The PDK used here is IHP SG13G2 with a modified .lib file: the timing, capacitance and power values were changed, while the .lef, .gds and wire RC files are unchanged. All results below are for the modified .lib, and differ from what the original PDK gives.

**src/rtl/vga_pkg.sv**
```systemverilog
// Shared types and display constants for the VGA test-pattern path.
// Reused by the sync generator and the pattern sequencer.
package vga_pkg;

   typedef enum logic [1:0] {
      SHOW,
      PEND,
      BLANK
   } seq_state_t;

   localparam int H_ACTIVE_DEF = 640;
   localparam int V_ACTIVE_DEF = 480;

   function automatic int unsigned wrap_inc(
      input int unsigned v,
      input int unsigned n
   );
      return (v + 1 >= n) ? 0 : v + 1;
   endfunction

endpackage

```
**src/rtl/vga_edge_detect.sv**
```systemverilog
// Rising-edge detector for an already synchronized, debounced level.
// The pulse lasts one cycle however long the level stays high.
module vga_edge_detect (
   input  logic clk,
   input  logic reset_n,
   input  logic level_i,
   output logic edge_o
);

   logic prev_q;

   always_ff @(posedge clk) begin
      if (!reset_n) begin
         prev_q <= 1'b0;
      end else begin
         prev_q <= level_i;
      end
   end

   assign edge_o = reset_n & level_i & ~prev_q;

endmodule

```
**src/rtl/vga_pattern_sequencer.sv**
```systemverilog
// Frame-synchronous test-pattern selector: advances on a button or a timer,
// always switching at frame end with one black frame between patterns.
module vga_pattern_sequencer
   import vga_pkg::*;
#(
   parameter int NUM_PATTERNS = 4,
   parameter int AUTO_FRAMES  = 60,
   parameter int H_ACTIVE     = H_ACTIVE_DEF,
   parameter int V_ACTIVE     = V_ACTIVE_DEF
) (
   input  logic                            clk,
   input  logic                            reset_n,
   input  logic [9:0]                      x_pixel,
   input  logic [9:0]                      y_pixel,
   input  logic                            DE,
   input  logic                            btn_next,
   input  logic                            btn_mode,
   output logic [$clog2(NUM_PATTERNS)-1:0] pattern_sel,
   output logic                            blank_out,
   output logic                            mode_auto,
   output logic                            frame_tick,
   output logic [7:0]                      frame_cnt
);

   localparam int PW = $clog2(NUM_PATTERNS);
   localparam int AW = $clog2(AUTO_FRAMES);
   localparam logic [9:0]    X_LAST    = 10'(H_ACTIVE - 1);
   localparam logic [9:0]    Y_LAST    = 10'(V_ACTIVE - 1);
   localparam logic [AW-1:0] AUTO_LAST = AW'(AUTO_FRAMES - 1);

   logic          next_edge;
   logic          mode_edge;
   logic          frame_end;
   logic          auto_req;
   logic          req;
   logic [PW-1:0] pat_next;

   logic          tick_q;
   logic [7:0]    frame_cnt_q;
   logic          mode_q;
   logic [AW-1:0] auto_cnt_q;
   logic [AW-1:0] auto_cnt_d;
   seq_state_t    state_q;
   logic [PW-1:0] pat_q;
   logic          blank_q;

   vga_edge_detect u_next_edge (
      .clk     (clk),
      .reset_n (reset_n),
      .level_i (btn_next),
      .edge_o  (next_edge)
   );

   vga_edge_detect u_mode_edge (
      .clk     (clk),
      .reset_n (reset_n),
      .level_i (btn_mode),
      .edge_o  (mode_edge)
   );

   // Only the last active pixel counts; blanking-time coordinates are ignored.
   assign frame_end = DE && (x_pixel == X_LAST) && (y_pixel == Y_LAST);

   assign auto_req = mode_q && tick_q && (auto_cnt_q == AUTO_LAST);
   assign req      = next_edge | auto_req;
   assign pat_next = PW'(wrap_inc(32'(pat_q), NUM_PATTERNS));

   always_comb begin
      auto_cnt_d = auto_cnt_q;
      if (mode_edge) begin
         auto_cnt_d = '0;
      end else if (mode_q && tick_q) begin
         auto_cnt_d = (auto_cnt_q == AUTO_LAST) ? '0 : auto_cnt_q + AW'(1);
      end
   end

   always_ff @(posedge clk) begin
      if (!reset_n) begin
         tick_q      <= 1'b0;
         frame_cnt_q <= '0;
         mode_q      <= 1'b0;
         auto_cnt_q  <= '0;
      end else begin
         tick_q     <= frame_end;
         mode_q     <= mode_q ^ mode_edge;
         auto_cnt_q <= auto_cnt_d;
         if (tick_q) begin
            frame_cnt_q <= frame_cnt_q + 8'd1;
         end
      end
   end

   // Requests outside SHOW are dropped, never queued.
   always_ff @(posedge clk) begin
      if (!reset_n) begin
         state_q <= SHOW;
         pat_q   <= '0;
         blank_q <= 1'b0;
      end else begin
         unique case (state_q)
            SHOW: begin
               if (req && tick_q) begin
                  state_q <= BLANK;
                  pat_q   <= pat_next;
                  blank_q <= 1'b1;
               end else if (req) begin
                  state_q <= PEND;
               end
            end
            PEND: begin
               if (tick_q) begin
                  state_q <= BLANK;
                  pat_q   <= pat_next;
                  blank_q <= 1'b1;
               end
            end
            BLANK: begin
               if (tick_q) begin
                  state_q <= SHOW;
                  blank_q <= 1'b0;
               end
            end
            default: begin
               state_q <= SHOW;
               blank_q <= 1'b0;
            end
         endcase
      end
   end

   assign pattern_sel = pat_q;
   assign blank_out   = blank_q;
   assign mode_auto   = mode_q;
   assign frame_tick  = tick_q;
   assign frame_cnt   = frame_cnt_q;

endmodule
```
**config.mk**
```make
export PLATFORM = ihp-sg13g2
export DESIGN_NAME = vga_pattern_sequencer
export DESIGN_NICKNAME = d
export VERILOG_FILES = /design/src/rtl/vga_pkg.sv /design/src/rtl/vga_edge_detect.sv /design/src/rtl/vga_pattern_sequencer.sv
export SDC_FILE = /design/constraint.sdc
export NUM_CORES = 1
export LEC_CHECK = 0
export BUFFER_PORTS_ARGS = -buffer_cell sg13g2_buf_4
export CORE_MARGIN = 24
export CORE_UTILIZATION = 51
export DETAILED_ROUTE_END_ITERATION = 8
export LIB_FILES = /design/modified/sg13g2_stdcell_typ_1p20V_25C.lib
export PLACE_DENSITY = 0.8
export RECOVER_POWER = 50
export SYNTH_ARGS = -nofsm -noshare
export SYNTH_HDL_FRONTEND = slang
export SYNTH_SLANG_ARGS = --single-unit
```
**constraint.sdc**
```tcl
create_clock -name clk -period 1.7 [get_ports clk]
set_clock_uncertainty 0.2 [all_clocks]
set_input_delay 0.51 -clock clk [delete_from_list [all_inputs] [get_ports clk]]
set_output_delay 0.51 -clock clk [all_outputs]
set_load 0.01 [all_outputs]
```
**ihp-sg13g2_excerpts/config.mk**
```make
# From ihp-sg13g2/config.mk (excerpt)
# The design's config.mk overrides what is set with ?=.
export DONT_USE_CELLS += \
sg13g2_lgcp_1 \
sg13g2_sighold \
sg13g2_slgcp_1 \
sg13g2_dfrbp_2
export IO_PLACER_V ?= Metal2
export IO_PLACER_H ?= Metal3
export MIN_ROUTING_LAYER    ?= Metal2
export MAX_ROUTING_LAYER    ?= Metal5
```
**ihp-sg13g2_excerpts/tech.lef**
```lef
# From ihp-sg13g2/lef/sg13g2_tech.lef (excerpt)
LAYER Metal1
  TYPE ROUTING ;
  DIRECTION HORIZONTAL ;
  PITCH 0.42 ;
  WIDTH 0.16 ;
END Metal1
LAYER Metal2
  TYPE ROUTING ;
  DIRECTION VERTICAL ;
  PITCH 0.48 ;
  WIDTH 0.20 ;
END Metal2
LAYER Metal3
  TYPE ROUTING ;
  DIRECTION HORIZONTAL ;
  PITCH 0.42 ;
  WIDTH 0.20 ;
END Metal3
LAYER Metal4
  TYPE ROUTING ;
  DIRECTION VERTICAL ;
  PITCH 0.48 ;
  WIDTH 0.20 ;
END Metal4
LAYER Metal5
  TYPE ROUTING ;
  DIRECTION HORIZONTAL ;
  PITCH 0.42 ;
  WIDTH 0.20 ;
END Metal5
# From ihp-sg13g2/lef/sg13g2_stdcell.lef (excerpt)
SITE CoreSite
  CLASS CORE ;
  SIZE 0.48 BY 3.78 ;
END CoreSite
```
**ihp-sg13g2_excerpts/setRC.tcl**
```tcl
# From ihp-sg13g2/setRC.tcl (excerpt)
# Resistance in kohm and capacitance in pF, per um of wire. Final timing uses extracted values instead.
set_layer_rc -layer Metal2 -resistance 2.53519E-03 -capacitance 1.69121E-04
set_layer_rc -layer Metal3 -resistance 1.54329E-03 -capacitance 1.82832E-04
set_layer_rc -layer Metal4 -resistance 6.31424E-04 -capacitance 1.66454E-04
set_layer_rc -layer Metal5 -resistance 6.84051E-04 -capacitance 8.57431E-05
set_wire_rc -signal -resistance 2.07259E-03 -capacitance 1.73072E-04
set_wire_rc -clock -resistance 2.48603E-03 -capacitance 1.44812E-04
```
**ihp-sg13g2_excerpts/modified/cells.lib**
```liberty
/* modified .lib: these are not the original PDK's values */
/* Excerpt of the modified library that the flow read. Cells: for some kinds of gate, the type with
   the most instances after synthesis of run 1. It also covers part of the worst setup path after
   synthesis of run 1. Delay tables are given for some arcs of that path, cut to the rows and
   columns near its slews and loads. Of an arc's conditions, only those that set its delay on the
   path are kept. Further tables are examples, with their first few index points only. Everything
   else is left out. */
/* /design/modified/sg13g2_stdcell_typ_1p20V_25C.lib (modified) */
library (sg13g2_stdcell_typ_1p20V_25C) {
  delay_model : table_lookup;
  capacitive_load_unit (1,pf);
  leakage_power_unit : "1pW";
  time_unit : "1ns";
  voltage_unit : "1V";
  nom_voltage : 1.2;
  power_lut_template (POWER_7x7ds1) {
    variable_1 : input_transition_time;
    variable_2 : total_output_net_capacitance;
  }
  lu_table_template (TIMING_DELAY_7x7ds1) {
    variable_1 : input_net_transition;
    variable_2 : total_output_net_capacitance;
  }
  power_lut_template (passive_POWER_7x1ds1) {
    variable_1 : input_transition_time;
  }
  cell (sg13g2_a21o_1) {
    area : 12.7008;
    pin (X) {
      direction : "output";
      function : "((A1*A2)+B1)";
      max_capacitance : 0.3;
      timing () {
        related_pin : "A2";
        timing_sense : positive_unate;
        timing_type : combinational;
        when : "!B1";
        cell_fall (TIMING_DELAY_7x7ds1) {
          index_1 ("0.0186, 0.0966");
          index_2 ("0.001, 0.0234");
          values ( \
            "0.0764203, 0.125425", \
            "0.100171, 0.149676" \
          );
        }
      }
    }
    pin (A1) {
      direction : "input";
      capacitance : 0.00282628;
    }
    pin (A2) {
      direction : "input";
      capacitance : 0.00291963;
    }
    pin (B1) {
      direction : "input";
      capacitance : 0.0027369;
    }
  }
  cell (sg13g2_a21oi_1) {
    area : 9.072;
    cell_leakage_power : 46.9356;
    pin (Y) {
      direction : "output";
      function : "!((A1*A2)+B1)";
      max_capacitance : 0.3;
    }
    pin (A1) {
      direction : "input";
      capacitance : 0.00313448;
    }
    pin (A2) {
      direction : "input";
      capacitance : 0.00317147;
    }
    pin (B1) {
      direction : "input";
      capacitance : 0.00299342;
    }
  }
  cell (sg13g2_and2_1) {
    area : 9.072;
    cell_leakage_power : 75.6855;
    pin (X) {
      direction : "output";
      function : "(A*B)";
      max_capacitance : 0.3;
      timing () {
        related_pin : "B";
        timing_sense : positive_unate;
        timing_type : combinational;
        cell_fall (TIMING_DELAY_7x7ds1) {
          index_1 ("0.0186, 0.0966");
          index_2 ("0.001, 0.0234, 0.039");
          values ( \
            "0.0774204, 0.148636, 0.192803", \
            "0.122681, 0.195321, 0.23967" \
          );
        }
      }
    }
    pin (A) {
      direction : "input";
      capacitance : 0.00226288;
    }
    pin (B) {
      direction : "input";
      capacitance : 0.00225715;
    }
  }
  cell (sg13g2_buf_1) {
    area : 7.2576;
    cell_leakage_power : 55.1585;
    pin (X) {
      direction : "output";
      function : "A";
      max_capacitance : 0.3;
      timing () {
        related_pin : "A";
        timing_sense : positive_unate;
        timing_type : combinational;
        cell_rise (TIMING_DELAY_7x7ds1) {
          index_1 ("0.0186, 0.0966");
          index_2 ("0.001, 0.0234");
          values ( \
            "0.056162, 0.130306", \
            "0.093761, 0.168628" \
          );
        }
      }
    }
    pin (A) {
      direction : "input";
      capacitance : 0.00282924;
    }
  }
  cell (sg13g2_dfrbpq_1) {
    area : 48.9888;
    cell_leakage_power : 199.101;
    pin (Q) {
      direction : "output";
      function : "IQ";
      max_capacitance : 0.3;
      timing () {
        related_pin : "CLK";
        timing_sense : non_unate;
        timing_type : rising_edge;
        cell_rise (TIMING_DELAY_7x7ds1) {
          index_1 ("0.0186, 0.0966, 0.174");
          index_2 ("0.001, 0.0234");
          values ( \
            "0.182885, 0.259221", \
            "0.226843, 0.303851", \
            "0.256876, 0.333742" \
          );
        }
      }
    }
    pin (CLK) {
      direction : "input";
      capacitance : 0.00354519;
      internal_power () {
        rise_power (passive_POWER_7x1ds1) {
          index_1 ("0.0186, 0.0966, 0.174");
          values ( \
            "0.0181168, 0.0174832, 0.0175265" \
          );
        }
      }
    }
    pin (D) {
      direction : "input";
      capacitance : 0.00181711;
    }
    pin (RESET_B) {
      direction : "input";
      capacitance : 0.00651092;
    }
    ff (IQ,IQN) {
      clear : "RESET_B'";
      clocked_on : "CLK";
      next_state : "D";
    }
  }
  cell (sg13g2_inv_1) {
    area : 5.4432;
    cell_leakage_power : 28.9815;
    pin (Y) {
      direction : "output";
      function : "!(A)";
      max_capacitance : 0.3;
      timing () {
        related_pin : "A";
        timing_sense : negative_unate;
        timing_type : combinational;
        cell_rise (TIMING_DELAY_7x7ds1) {
          index_1 ("0.0186, 0.0966");
          index_2 ("0.001, 0.0234");
          values ( \
            "0.0265285, 0.109517", \
            "0.0513851, 0.164319" \
          );
        }
      }
    }
    pin (A) {
      direction : "input";
      capacitance : 0.00375636;
    }
  }
  cell (sg13g2_mux2_1) {
    area : 18.144;
    cell_leakage_power : 133.023;
    pin (X) {
      direction : "output";
      function : "(!S*A0)+(S*A1)";
      max_capacitance : 0.3;
      timing () {
        related_pin : "S";
        timing_sense : negative_unate;
        timing_type : combinational;
        when : "(A0 * !A1)";
        cell_fall (TIMING_DELAY_7x7ds1) {
          index_1 ("0.0966, 0.174, 0.3294");
          index_2 ("0.001, 0.0234, 0.039");
          values ( \
            "0.135874, 0.188018, 0.216654", \
            "0.15268, 0.204731, 0.233485", \
            "0.176788, 0.228913, 0.257588" \
          );
        }
      }
    }
    pin (A0) {
      direction : "input";
      capacitance : 0.00316983;
    }
    pin (A1) {
      direction : "input";
      capacitance : 0.00328846;
    }
    pin (S) {
      direction : "input";
      capacitance : 0.00575735;
    }
  }
  cell (sg13g2_nand2_1) {
    area : 7.2576;
    cell_leakage_power : 34.9356;
    pin (Y) {
      direction : "output";
      function : "!(A*B)";
      max_capacitance : 0.3;
      timing () {
        related_pin : "A";
        timing_sense : negative_unate;
        timing_type : combinational;
        cell_rise (TIMING_DELAY_7x7ds1) {
          index_1 ("0.0186, 0.0966");
          index_2 ("0.001, 0.0234, 0.039");
          values ( \
            "0.0188559, 0.072094, 0.10798", \
            "0.0362756, 0.107496, 0.144662" \
          );
        }
      }
    }
    pin (A) {
      direction : "input";
      capacitance : 0.00282821;
    }
    pin (B) {
      direction : "input";
      capacitance : 0.00291856;
    }
  }
  cell (sg13g2_nor2_1) {
    area : 7.2576;
    cell_leakage_power : 29.0232;
    pin (Y) {
      direction : "output";
      function : "!(A+B)";
      max_capacitance : 0.3;
      timing () {
        related_pin : "A";
        timing_sense : negative_unate;
        timing_type : combinational;
        cell_rise (TIMING_DELAY_7x7ds1) {
          index_1 ("0.0186, 0.0966");
          index_2 ("0.001, 0.0234, 0.039");
          values ( \
            "0.039431, 0.162542, 0.246934", \
            "0.061674, 0.191798, 0.276474" \
          );
        }
      }
      internal_power () {
        related_pin : "B";
        rise_power (POWER_7x7ds1) {
          index_1 ("0.0186, 0.0966");
          index_2 ("0.001, 0.0234");
          values ( \
            "0.00307025, 0.00364451", \
            "0.0029556, 0.00329636" \
          );
        }
      }
    }
    pin (A) {
      direction : "input";
      capacitance : 0.00392248;
    }
    pin (B) {
      direction : "input";
      capacitance : 0.00376559;
    }
  }
  cell (sg13g2_o21ai_1) {
    area : 9.072;
    cell_leakage_power : 53.1888;
    pin (Y) {
      direction : "output";
      function : "!((A1+A2)*B1)";
      max_capacitance : 0.3;
      timing () {
        related_pin : "A2";
        timing_sense : negative_unate;
        timing_type : combinational;
        cell_rise (TIMING_DELAY_7x7ds1) {
          index_1 ("0.0186, 0.0966");
          index_2 ("0.001, 0.0234");
          values ( \
            "0.0777835, 0.287764", \
            "0.116904, 0.335149" \
          );
        }
      }
    }
    pin (A1) {
      direction : "input";
      capacitance : 0.00360756;
    }
    pin (A2) {
      direction : "input";
      capacitance : 0.00357444;
    }
    pin (B1) {
      direction : "input";
      capacitance : 0.0034343;
    }
  }
  cell (sg13g2_tiehi) {
    area : 7.2576;
    cell_leakage_power : 36.5816;
    pin (L_HI) {
      direction : "output";
      function : "1";
    }
  }
  cell (sg13g2_xor2_1) {
    area : 14.5152;
    cell_leakage_power : 133.068;
    pin (X) {
      direction : "output";
      function : "(A^B)";
      max_capacitance : 0.3;
      timing () {
        related_pin : "A";
        timing_sense : non_unate;
        timing_type : combinational;
        cell_rise (TIMING_DELAY_7x7ds1) {
          index_1 ("0.0186, 0.0966, 0.174");
          index_2 ("0.001, 0.0234");
          values ( \
            "0.0487427, 0.158254", \
            "0.0724919, 0.185727", \
            "0.0870255, 0.208853" \
          );
        }
      }
      internal_power () {
        related_pin : "B";
        rise_power (POWER_7x7ds1) {
          index_1 ("0.0186, 0.0966, 0.174");
          index_2 ("0.001, 0.0234");
          values ( \
            "0.0111323, 0.0104764", \
            "0.0100406, 0.00995363", \
            "0.00979676, 0.00982993" \
          );
        }
      }
    }
    pin (A) {
      direction : "input";
      capacitance : 0.00551546;
    }
    pin (B) {
      direction : "input";
      capacitance : 0.00493019;
    }
  }
}
```
(results with the modified .lib)
The excerpt's cells in the synthesized netlist of run 1
instances and area
  library cell                   count  area of all instances (µm²)
  dfrbpq_1                       23     1126.7
  nor2_1                         16     116.1
  xor2_1                         9      130.6
  nand2_1                        8      58.1
  and2_1                         6      54.4
  o21ai_1                        6      54.4
  a21oi_1                        5      45.4
  inv_1                          4      21.8
  mux2_1                         3      54.4
  buf_1                          2      14.5
  a21o_1                         1      12.7
  tiehi                          1      7.3
  types not in the excerpt (11)  30     341.1
  total                          114    2037.6

Cell delays on the worst setup path before layout of run 1
Ideal clock, no wire load.

launch
  path type = input -> register
  input arrival = 0.5100 ns

arc by arc
  library cell  pins     transitions   input slew (ns)  load capacitance (pF)  arc delay (ns)
  and2_1        B -> X   fall -> fall  0.0000           0.0047                 0.0784
  a21o_1        A2 -> X  fall -> fall  0.0323           0.0101                 0.1006
  o21ai_1       A2 -> Y  fall -> rise  0.0366           0.0120                 0.1911
  mux2_1        S -> X   rise -> fall  0.2053           0.0018                 0.1595

end of the path
  arrival time = 1.0395 ns
  data required time = 1.3600 ns
  path slack = 0.3205 ns

(results with the modified .lib)
==> results of run 1 <==
kinds of logic (layout without fill, tap and decap cells):
family                    Yosys count  in the layout  share of synthesized area [%]
and+or+nand+nor                    57             57                           25.4
DFF                                23             23                           55.3
AOI/OAI and AO/OA                  12             12                           5.52
xor gates and xnor gates           11             11                           7.84
buffers and inverters               7             49                           2.94
muxes                               3              3                           2.67
other                               1             23                          0.356
where the power goes:
part | switching, W | internal [W]
registers | 0.00000358 | 0.00119
clock network | 0.000131 | 0.0000892
logic | 0.0000250 | 0.0000489
total | 0.000159 | 0.00133
per-stage QoR:
| stage | area [µm²] | hold slack (ns) |
|---|---|---|
| finish | 2750 | 0.173 |
| global route | 2750 | 0.205 |
| CTS | 2760 | 0.178 |
| detailed placement | 2710 | 0.150 |
| global placement | 2710 | 0.126 |
| floorplan | 2200 | 0.112 |
metal layers:
layer   up-vias  share of wire [%]
Metal1      511                  -
Metal2      382                 53
Metal3       19                 45
Metal4        0                1.9
Metal5        -                  0
cell type report:
type | instances | area [µm²]
flip-flops and latches | 23 | 1130
fillers | 181 | 1050
multi-input cells | 83 | 844
repair buffers | 39 | 544
tie cells | 23 | 167
clock buffers | 5 | 45.4
inverters | 4 | 21.8
clock inverters | 1 | 5.44
worst paths after layout:
path,end,cells past startpoint,from
worst max-delay path,frame_tick,1,frame_tick
worst min register to register,state_q[1],2,state_q[1]
worst min-delay path,state_q[1],2,state_q[1]
worst max register to register,pattern_sel[0],4,mode_auto
state kept, by name (all words and copies together) (netlist names):
name,count
frame_cnt,8
auto_cnt_q,6
pattern_sel,2
state_q,2
blank_out,1
frame_tick,1
mode_auto,1
u_mode_edge.prev_q,1
u_next_edge.prev_q,1
worst min-delay path, delay by kind of cell (launching register included):
kind / cells / cell delay, ns
flip-flops: 1 / 0.26
AO/OA/AOI/OAI: 1 / 0.05
AND/OR/NAND/NOR: 1 / 0.04
cells in the final DEF, fill, tap and decap left out:
cell / instances
buf_4: 36
dfrbpq_1: 23
tiehi: 23
nor2_1: 16
xor2_1: 9
nand2_1: 8
nand3_1: 7
and2_1: 6
nand4_1: 6
o21ai_1: 6
inv_1: 5
a21oi_1: 5
buf_2: 5
nor2b_1: 4
mux2_1: 3
and4_1: 3
buf_1: 3
xnor2_1: 2
nand3b_1: 2
nor3_1: 2
nor3_2: 1
a21o_1: 1
nand2b_1: 1
nor4_1: 1
==> key figures, run 1 <==
Place
  – IO buf count: 37
  – Post-DP HPWL: about 3.5 mm
  – Pre-CTS WS: 0.140 ns
  – GPL Wtd Cong: 0.567
  – Placed cells: between 150 and 200

Critical path
  – Critical Path End Type: primary output
  – Critical Path Slowest Stage Cell: dfrbpq_1
  – Slowest stage delay, CP: 0.34 ns
  – FF-to-FF setup slack: 0.30 ns
  – Critical Path Source Type: register
  – Worst-path fanout max: 8
  – Worst EP required: roughly 0.99 ns
  – Buf/Inv on CP: 1
  – Setup Crit Path Kind: register to primary output
  – Crit path cell chain: buf_4
  – Worst Path Arrival: 0.75 ns
  – Top delay family on crit path: flip-flops

Pwr
  – Power Total: 0.00149 W
  – P_leak: ~46 nW
  – Peak supply drop: 0.00276 V
  – Pwr Density: 541 nW/µm²

Yosys
  – Sequential area share after synthesis: 55.3%
  – Post-synthesis instance total: around 110
  – Post-Synthesis Cell Area: ~2000 µm²
  – Biggest area consumer among synthesized cells: dfrbpq_1
  – YS warnings: 1
  – Most instantiated cells after synthesis: 23 x dfrbpq_1, 16 x nor2_1, 9 x xor2_1
  – Seq cells post-synth: 23
  – Most frequent cell after synthesis: dfrbpq_1
  – Top FF cell, synth: dfrbpq_1
  – Synth cell types: 23
  – Syn Area/Cell: 17.9 µm²
  – Synth top area share: 55.3%
  – Top cells by area, synth: dfrbpq_1 55%, xor2_1 6.4%, nor2_1 5.7%, nand4_1 3.2%, nand3_1 3.1%

GRT
  – Top Usage Layer GRT: Metal2
  – Metal4 Use GR: 0%
  – GR Util Metal2: between 10% and 20%
  – Overall routing resource usage: 5.05%
  – Vias in the first global route: about 990
  – Global-route wire length before repair: between 6 and 7 mm
  – Gr ovfl total: 0
  – Pin count of the biggest net entering global routing: 9
  – Metal3 global-route usage: a little over 8%
  – Initial antenna violation count: 0

Drt
  – # DRC: 0
  – Final ANT Viol Nets: 0
  – Via density: 5.12
  – DR vias: 912
  – DRT Metal2 WL: 2.20 mm
  – Metal3 WL: 1.85 mm
  – Drt pass-1 iters: 4
  – 1st-iter DRT viols: 64
  – Routed length per instance: 23.2 µm
  – Wire length on Metal4: ~80 µm
  – Detailed Route WL: 4.13 mm

Clock tree
  – Root Driver: buf_2
  – Clock Sinks: 23
  – Clock Latency Late Sink: between 0.2 and 0.3 ns
  – Setup Buffers After CTS: 0
  – CTS clock-pin slew for the worst setup and hold paths: 0.09 ns
  – Number of buffers created by CTS: 5
  – Post-CTS Hold Buffers: 0
  – Clk buf depth: 2
  – CTS tree: built
  – H-tree levels: 2
  – Post-CTS sizing: 0

Run status
  – Outcome: complete, no violations

STA
  – Max-Slew Margin vs Limit: 89.8%
  – Final setup TNS: 0 ns
  – Fmax: 0.683 GHz
  – RSZ-0062 raised after global routing: false
  – Final hold viol count: 0
  – Slew Limit Fails: 0
  – Final setup vio count: 0
  – Worst-margin pin slew: 0.256 ns
  – Final setup margin: 0.235 ns
  – Final period util: 86.2%
  – Max-fanout violation count: 0
  – Min Tclk post-route: 1.46 ns

Die
  – Die H: 111 µm
  – Initial Util: 53.6%
  – Top Ports: 38
  – Standard-cell rows: 16
  – Tapcells inserted: 0
  – Core area: 3800 µm²
  – Chip Width: 111 µm
  – Die area: roughly 12000 µm²

Worst hold path
  – Worst hold path type: register to register

Cells and area
  – Layout Utilization: 72.4%
  – N_diodes: 0
  – Syn-to-layout area delta: 35.2%
  – Finished Layout Cells: roughly 180
  – Nets: 204
  – Ratio of cells with drive above 1 in the final layout: approximately a quarter

Flow run
  – MaxCap Viol Count: 0
No activity file was read; power rests on OpenSTA's default activity.
==> inputs of run 2 (changes only) <==
--- a/config.mk
+++ b/config.mk
@@ -7,11 +7,14 @@
 export LEC_CHECK = 0
 export BUFFER_PORTS_ARGS = -buffer_cell sg13g2_buf_4
 export CORE_MARGIN = 24
-export CORE_UTILIZATION = 51
+export CORE_UTILIZATION = 53
+export CTS_BUF_LIST = sg13g2_buf_2
 export DETAILED_ROUTE_END_ITERATION = 8
+export HOLD_SLACK_MARGIN = 0.06
 export LIB_FILES = /design/modified/sg13g2_stdcell_typ_1p20V_25C.lib
-export PLACE_DENSITY = 0.8
+export PLACE_DENSITY = 0.83
 export RECOVER_POWER = 50
+export REMOVE_ABC_BUFFERS = 1
 export SYNTH_ARGS = -nofsm -noshare
 export SYNTH_HDL_FRONTEND = slang
 export SYNTH_SLANG_ARGS = --single-unit
(results with the modified .lib)
==> run 2 against run 1 <==
Compared with the run above: sequential share of layout area hardly changed; wire length is 2.1% lower; worst setup slack worse by 0.13 ns; fmax is 8.1% lower; die area is 2.1% lower; utilization is 6.1 points higher; critical endpoint unchanged.
==> key figures, run 2 (same netlist as run 1, synthesis figures left out) <==
Cells and area
  – Syn-to-layout area delta: 35.3%
  – Most frequent cells in the layout: 36 x buf_4, 23 x dfrbpq_1, 23 x tiehi
  – Finished Layout Cells: 178
  – N_diodes: 0
  – Max FFs per register: 8
  – Nets: 204
  – Most common cell after layout, fill and taps aside: buf_4
  – Ratio of cells with drive above 1 in the final layout: 24.2%
  – Post-layout instance area: 2760 µm²

GRT
  – Global-route wire length before repair: 6.27 mm
  – Overall routing resource usage: under 10%
  – Pin count of the biggest net entering global routing: 9
  – Vias in the first global route: a little under 1000
  – Gr ovfl total: 0
  – Initial antenna violation count: 0

Clock tree
  – H-tree levels: 2
  – Clk buf depth: 2
  – Post-CTS Hold Buffers: 0
  – Root Driver: buf_2
  – CTS tree: built
  – Clock Latency Late Sink: 0.24 ns
  – Number of buffers created by CTS: 5
  – CTS clock-pin slew for the worst setup and hold paths: 0.09 ns
  – Clock Sinks: 23

Die
  – Tapcells inserted: 0
  – Initial Util: 58.0%
  – Die area: approximately 12000 µm²
  – Top Ports: 38
  – Die H: about 110 µm
  – Core area: around 3500 µm²
  – Chip Width: around 110 µm
  – Standard-cell rows: 15

Drt
  – Routed length per instance: 22.7 µm
  – # DRC: 0
  – Final ANT Viol Nets: 0
  – Via density: 5.15
  – DR vias: 917
  – 1st-iter DRT viols: between 50 and 60
  – Detailed Route WL: 4.04 mm
  – Drt pass-1 iters: 4
  – DRT Metal2 WL: around 1.9 mm
  – Wire length on Metal4: roughly 110 µm
  – Metal3 WL: 1.98 mm

STA
  – Max-Slew Margin vs Limit: 90.1%
  – Final hold viol count: 0
  – Hold_ws: around 0.17 ns
  – Final setup vio count: 0
  – RSZ-0062 raised after global routing: false
  – Fmax: 0.627 GHz
  – Slew Limit Fails: 0
  – Final setup TNS: 0 ns
  – Max-fanout violation count: 0
  – Final period util: 93.7%
  – Min Tclk post-route: between 1.5 and 2 ns
  – Worst-margin pin slew: between 0.2 and 0.25 ns

Pwr
  – Sequential power share: 80.5%
  – Peak supply drop: roughly 0.0075 V
  – Clock Power Share: 14.5%
  – Combinational share of power: 4.9%
  – Internal power: 0.00133 W
  – P_leak: 36.6 nW
  – Pwr Density: 540 nW/µm²
  – Sw Share: approximately a tenth
  – P_sw: 0.000155 W

Critical path
  – Worst EP required: 0.99 ns
  – Setup Crit Path Kind: register to primary output
  – CP startpoint: frame_tick
  – FF-to-FF Start: mode_auto
  – Worst Path Arrival: 0.88 ns
  – Worst-path fanout max: 7
  – Critical Path End Type: primary output
  – Critical Path Source Type: register

Worst hold path
  – Worst hold path type: register to register
  – Worst Hold Launch: state_q[1]

Place
  – Post-DP HPWL: between 3 and 4 mm
  – GPL Wtd Cong: between 0.5 and 0.6
  – DP Area: 2710 µm²
  – IO buf count: 37
  – Placed cells: 172

Run status
  – Outcome: complete, no violations

Flow run
  – MaxCap Viol Count: 0
## run 2: power groups by stage
stage	combinational, W	clock, W	sequential [W]
floorplan	0.0000229	0	0.00123
finish	0.0000736	0.000216	0.00120
global placement	0.0000726	0	0.00123
CTS	0.0000735	0.000221	0.00120
global route	0.0000794	0.000248	0.00119
detailed placement	0.0000734	0	0.00123
## run 2: routing by layer
metal   GRT usage, %  share of wire [%]  vias to the layer above
Metal2          11.4                 48                      382
Metal1             -                  -                      510
Metal3          8.28                 49                       25
Metal4             0                2.6                        0
Metal5             0                  0                        -
## run 2: path summary, 6_finish.rpt
path | end | cells past startpoint | slack (ns)
max | frame_tick | 2 | 0.11
min | state_q[1] | 2 | 0.17
max reg2reg | pattern_sel[0] | 4 | 0.29
min reg2reg | state_q[1] | 2 | 0.17
## run 2: critical path, stage by stage (launching register included)
cell and delay [ns]:
dfrbpq_1 0.32, buf_2 0.18, buf_4 0.13
## run 2: layout make-up
| type | count | area [µm²] |
|---|---|---|
| clock buffers | 5 | 45.4 |
| clock inverters | 1 | 5.44 |
| fillers | 138 | 755 |
| inverters | 4 | 21.8 |
| multi-input cells | 83 | 844 |
| flip-flops and latches | 23 | 1130 |
| tie cells | 23 | 167 |
| repair buffers | 39 | 546 |
## run 2: per-stage QoR
step	utilization (%)	setup slack (ns)	total power, W
final	78.5	0.106	0.00149
after global routing	78.5	0.0256	0.00152
after CTS	78.7	0.0351	0.00149
after detailed placement	77.2	0.149	0.00130
after global placement	77.2	0.206	0.00130
after floorplan	-	0.320	0.00125
## run 2: repair_timing
action,in CTS,in global routing
endpoints found under the setup margin,0,1
setup buffers,0,0
resized for setup,0,1
==> inputs of run 3 (changes only) <==
==> constraint.sdc (replaced) <==
create_clock -name clk -period 1.7 [get_ports clk]
set_clock_uncertainty 0.2 [all_clocks]
set_input_delay 0.34 -clock clk [delete_from_list [all_inputs] [get_ports clk]]
set_output_delay 0.34 -clock clk [all_outputs]
set_load 0.01 [all_outputs]
(results with the modified .lib)
==> run 3 against run 2 <==
Compared with the run above: via count up 1.1%; power up 0.33%; wire length up 1.6%; register-to-register slack better by 0.03 ns; die area unchanged; non-clock buffer count up 3; hold slack worse by 0.069 ns; fmax up 6.7%; critical path type is now primary input to register; largest power group unchanged; highest routed layer unchanged.
==> key figures, run 3 (same netlist as run 1, synthesis figures left out) <==
Cells and area
  – Syn-to-layout area delta: 37.2%
  – FILL cells: 147
  – N_diodes: 0
  – Nets: 207
  – FF+latch area: 1130 µm²
  – Layout Utilization: approximately 80%
  – Finished Layout Cells: 181
  – Most common cell after layout, fill and taps aside: buf_4
  – Ratio of cells with drive above 1 in the final layout: 18.8%
  – Multi-input logic area: 844 µm²
  – Most frequent cells in the layout: 28 x buf_4, 23 x dfrbpq_1, 23 x tiehi
  – Max FFs per register: 8

Die
  – Die area: 12100 µm²
  – Tapcells inserted: 0
  – Chip Width: 110 µm
  – Core area: 3510 µm²
  – Top Ports: 38
  – Die H: roughly 110 µm
  – Standard-cell rows: 15
  – Initial Util: approximately 58%

Pwr
  – P_sw: 0.000157 W
  – Peak supply drop: 0.00561 V
  – Sequential power share: 80.3%
  – Pwr Density: 534 nW/µm²
  – Combinational share of power: 5.2%
  – Internal power: between 0.001 and 0.0015 W
  – Sw Share: a little over a tenth
  – Clock Power Share: 14.5%
  – P_leak: 34.0 nW

Clock tree
  – Number of buffers created by CTS: 5
  – Root Driver: buf_2
  – Post-CTS sizing: 0
  – Clk buf depth: 2
  – CTS tree: built
  – H-tree levels: 2
  – Clock Sinks: 23
  – Clock Latency Late Sink: 0.25 ns
  – CTS clock-pin slew for the worst setup and hold paths: 0.09 ns

GRT
  – Global-route wire length before repair: 6.41 mm
  – Initial antenna violation count: 0
  – Overall routing resource usage: 4.88%
  – Gr ovfl total: 0
  – Vias in the first global route: 989
  – Pin count of the biggest net entering global routing: 9

Run status
  – Outcome: complete, no violations

Critical path
  – Worst EP required: roughly 1.6 ns
  – Critical Path Source Type: primary input
  – Worst-path fanout max: 1
  – Setup Crit Path Kind: primary input to register
  – Critical Path End Type: register
  – Worst Path Arrival: 1.42 ns

Drt
  – Detailed Route WL: 4.11 mm
  – # DRC: 0
  – DR vias: 927
  – Final ANT Viol Nets: 0
  – Drt pass-1 iters: 4
  – Routed length per instance: 22.7 µm
  – 1st-iter DRT viols: 31
  – Via density: 5.12

STA
  – Max-Slew Margin vs Limit: approximately nine tenths
  – Final setup vio count: 0
  – Final period util: between 80% and 90%
  – Final setup TNS: 0 ns
  – Max-fanout violation count: 0
  – Slew Limit Fails: 0
  – Final hold viol count: 0
  – Fmax: approximately 0.67 GHz
  – Min Tclk post-route: 1.49 ns
  – Worst-margin pin slew: ~0.25 ns
  – RSZ-0062 raised after global routing: false
  – Final setup margin: between 0.2 and 0.25 ns
  – Hold_ws: a little under 0.1 ns

Place
  – Pre-CTS WS: 0.316 ns
  – IO buf count: 37
  – Post-DP HPWL: roughly 3.4 mm
  – GPL Wtd Cong: 0.579
  – Placed cells: 172

Flow run
  – MaxCap Viol Count: 0

Worst hold path
  – Worst hold path type: primary input to register
==> run 3: cell count changes in the layout (fill, tap and decap cells not counted) <==
cell           previous run  this run
buf_1                     2         4
buf_2                     6         5
buf_4                    36        28
dlygate4sd2_1             0         7
dlygate4sd3_1             0         3
==> run 3: critical path: stages <==
cell           delay (ns)
dlygate4sd3_1        0.40
buf_4                0.10
and4_1               0.15
dlygate4sd3_1        0.42
==> run 3: timing repair <==
item,4_1_cts,5_1_grt
setup buffers,0,0
hold buffers,0,3
endpoints found under the hold margin,0,2
==> run 3: layout make-up <==
class	count	share of cell area, %
flip-flops and latches	23	40.3
tie cells	23	5.97
clock buffers	5	1.62
clock inverters	1	0.195
repair buffers	42	21.0
inverters	4	0.779
multi-input cells	83	30.2
==> run 3: power groups by stage <==
stage	combinational, W	sequential (W)	clock, W
floorplan	0.0000229	0.00123	0
CTS	0.0000746	0.00120	0.000220
global placement	0.0000727	0.00123	0
detailed placement	0.0000743	0.00123	0
finish	0.0000783	0.00120	0.000216
global route	0.0000843	0.00119	0.000246
==> run 3: metrics by stage <==
step                      instance area [µm²]  total power, W
final                                    2800         0.00149
after CTS                                2760         0.00149
after detailed placement                 2710         0.00130
after floorplan                          2160         0.00125
after global routing                     2800         0.00152
after global placement                   2710         0.00130
==> run 3: metal layers <==
layer	global-route usage, %	vias to the layer above	routed length, µm
Metal5	0	-	0
Metal3	8.55	8	2030
Metal2	11.3	404	2060
Metal4	0	0	16
Metal1	-	515	-
==> run 3: path summary, 6_finish.rpt <==
path	slack, ns	depth (start not counted)	endpoint	from
setup / recovery	0.21	4	frame_tick	x_pixel[6]
hold / removal	0.1	2	u_next_edge.prev_q	btn_next
setup reg to reg	0.32	4	pattern_sel[0]	frame_tick
hold reg to reg	0.17	2	state_q[1]	state_q[1]
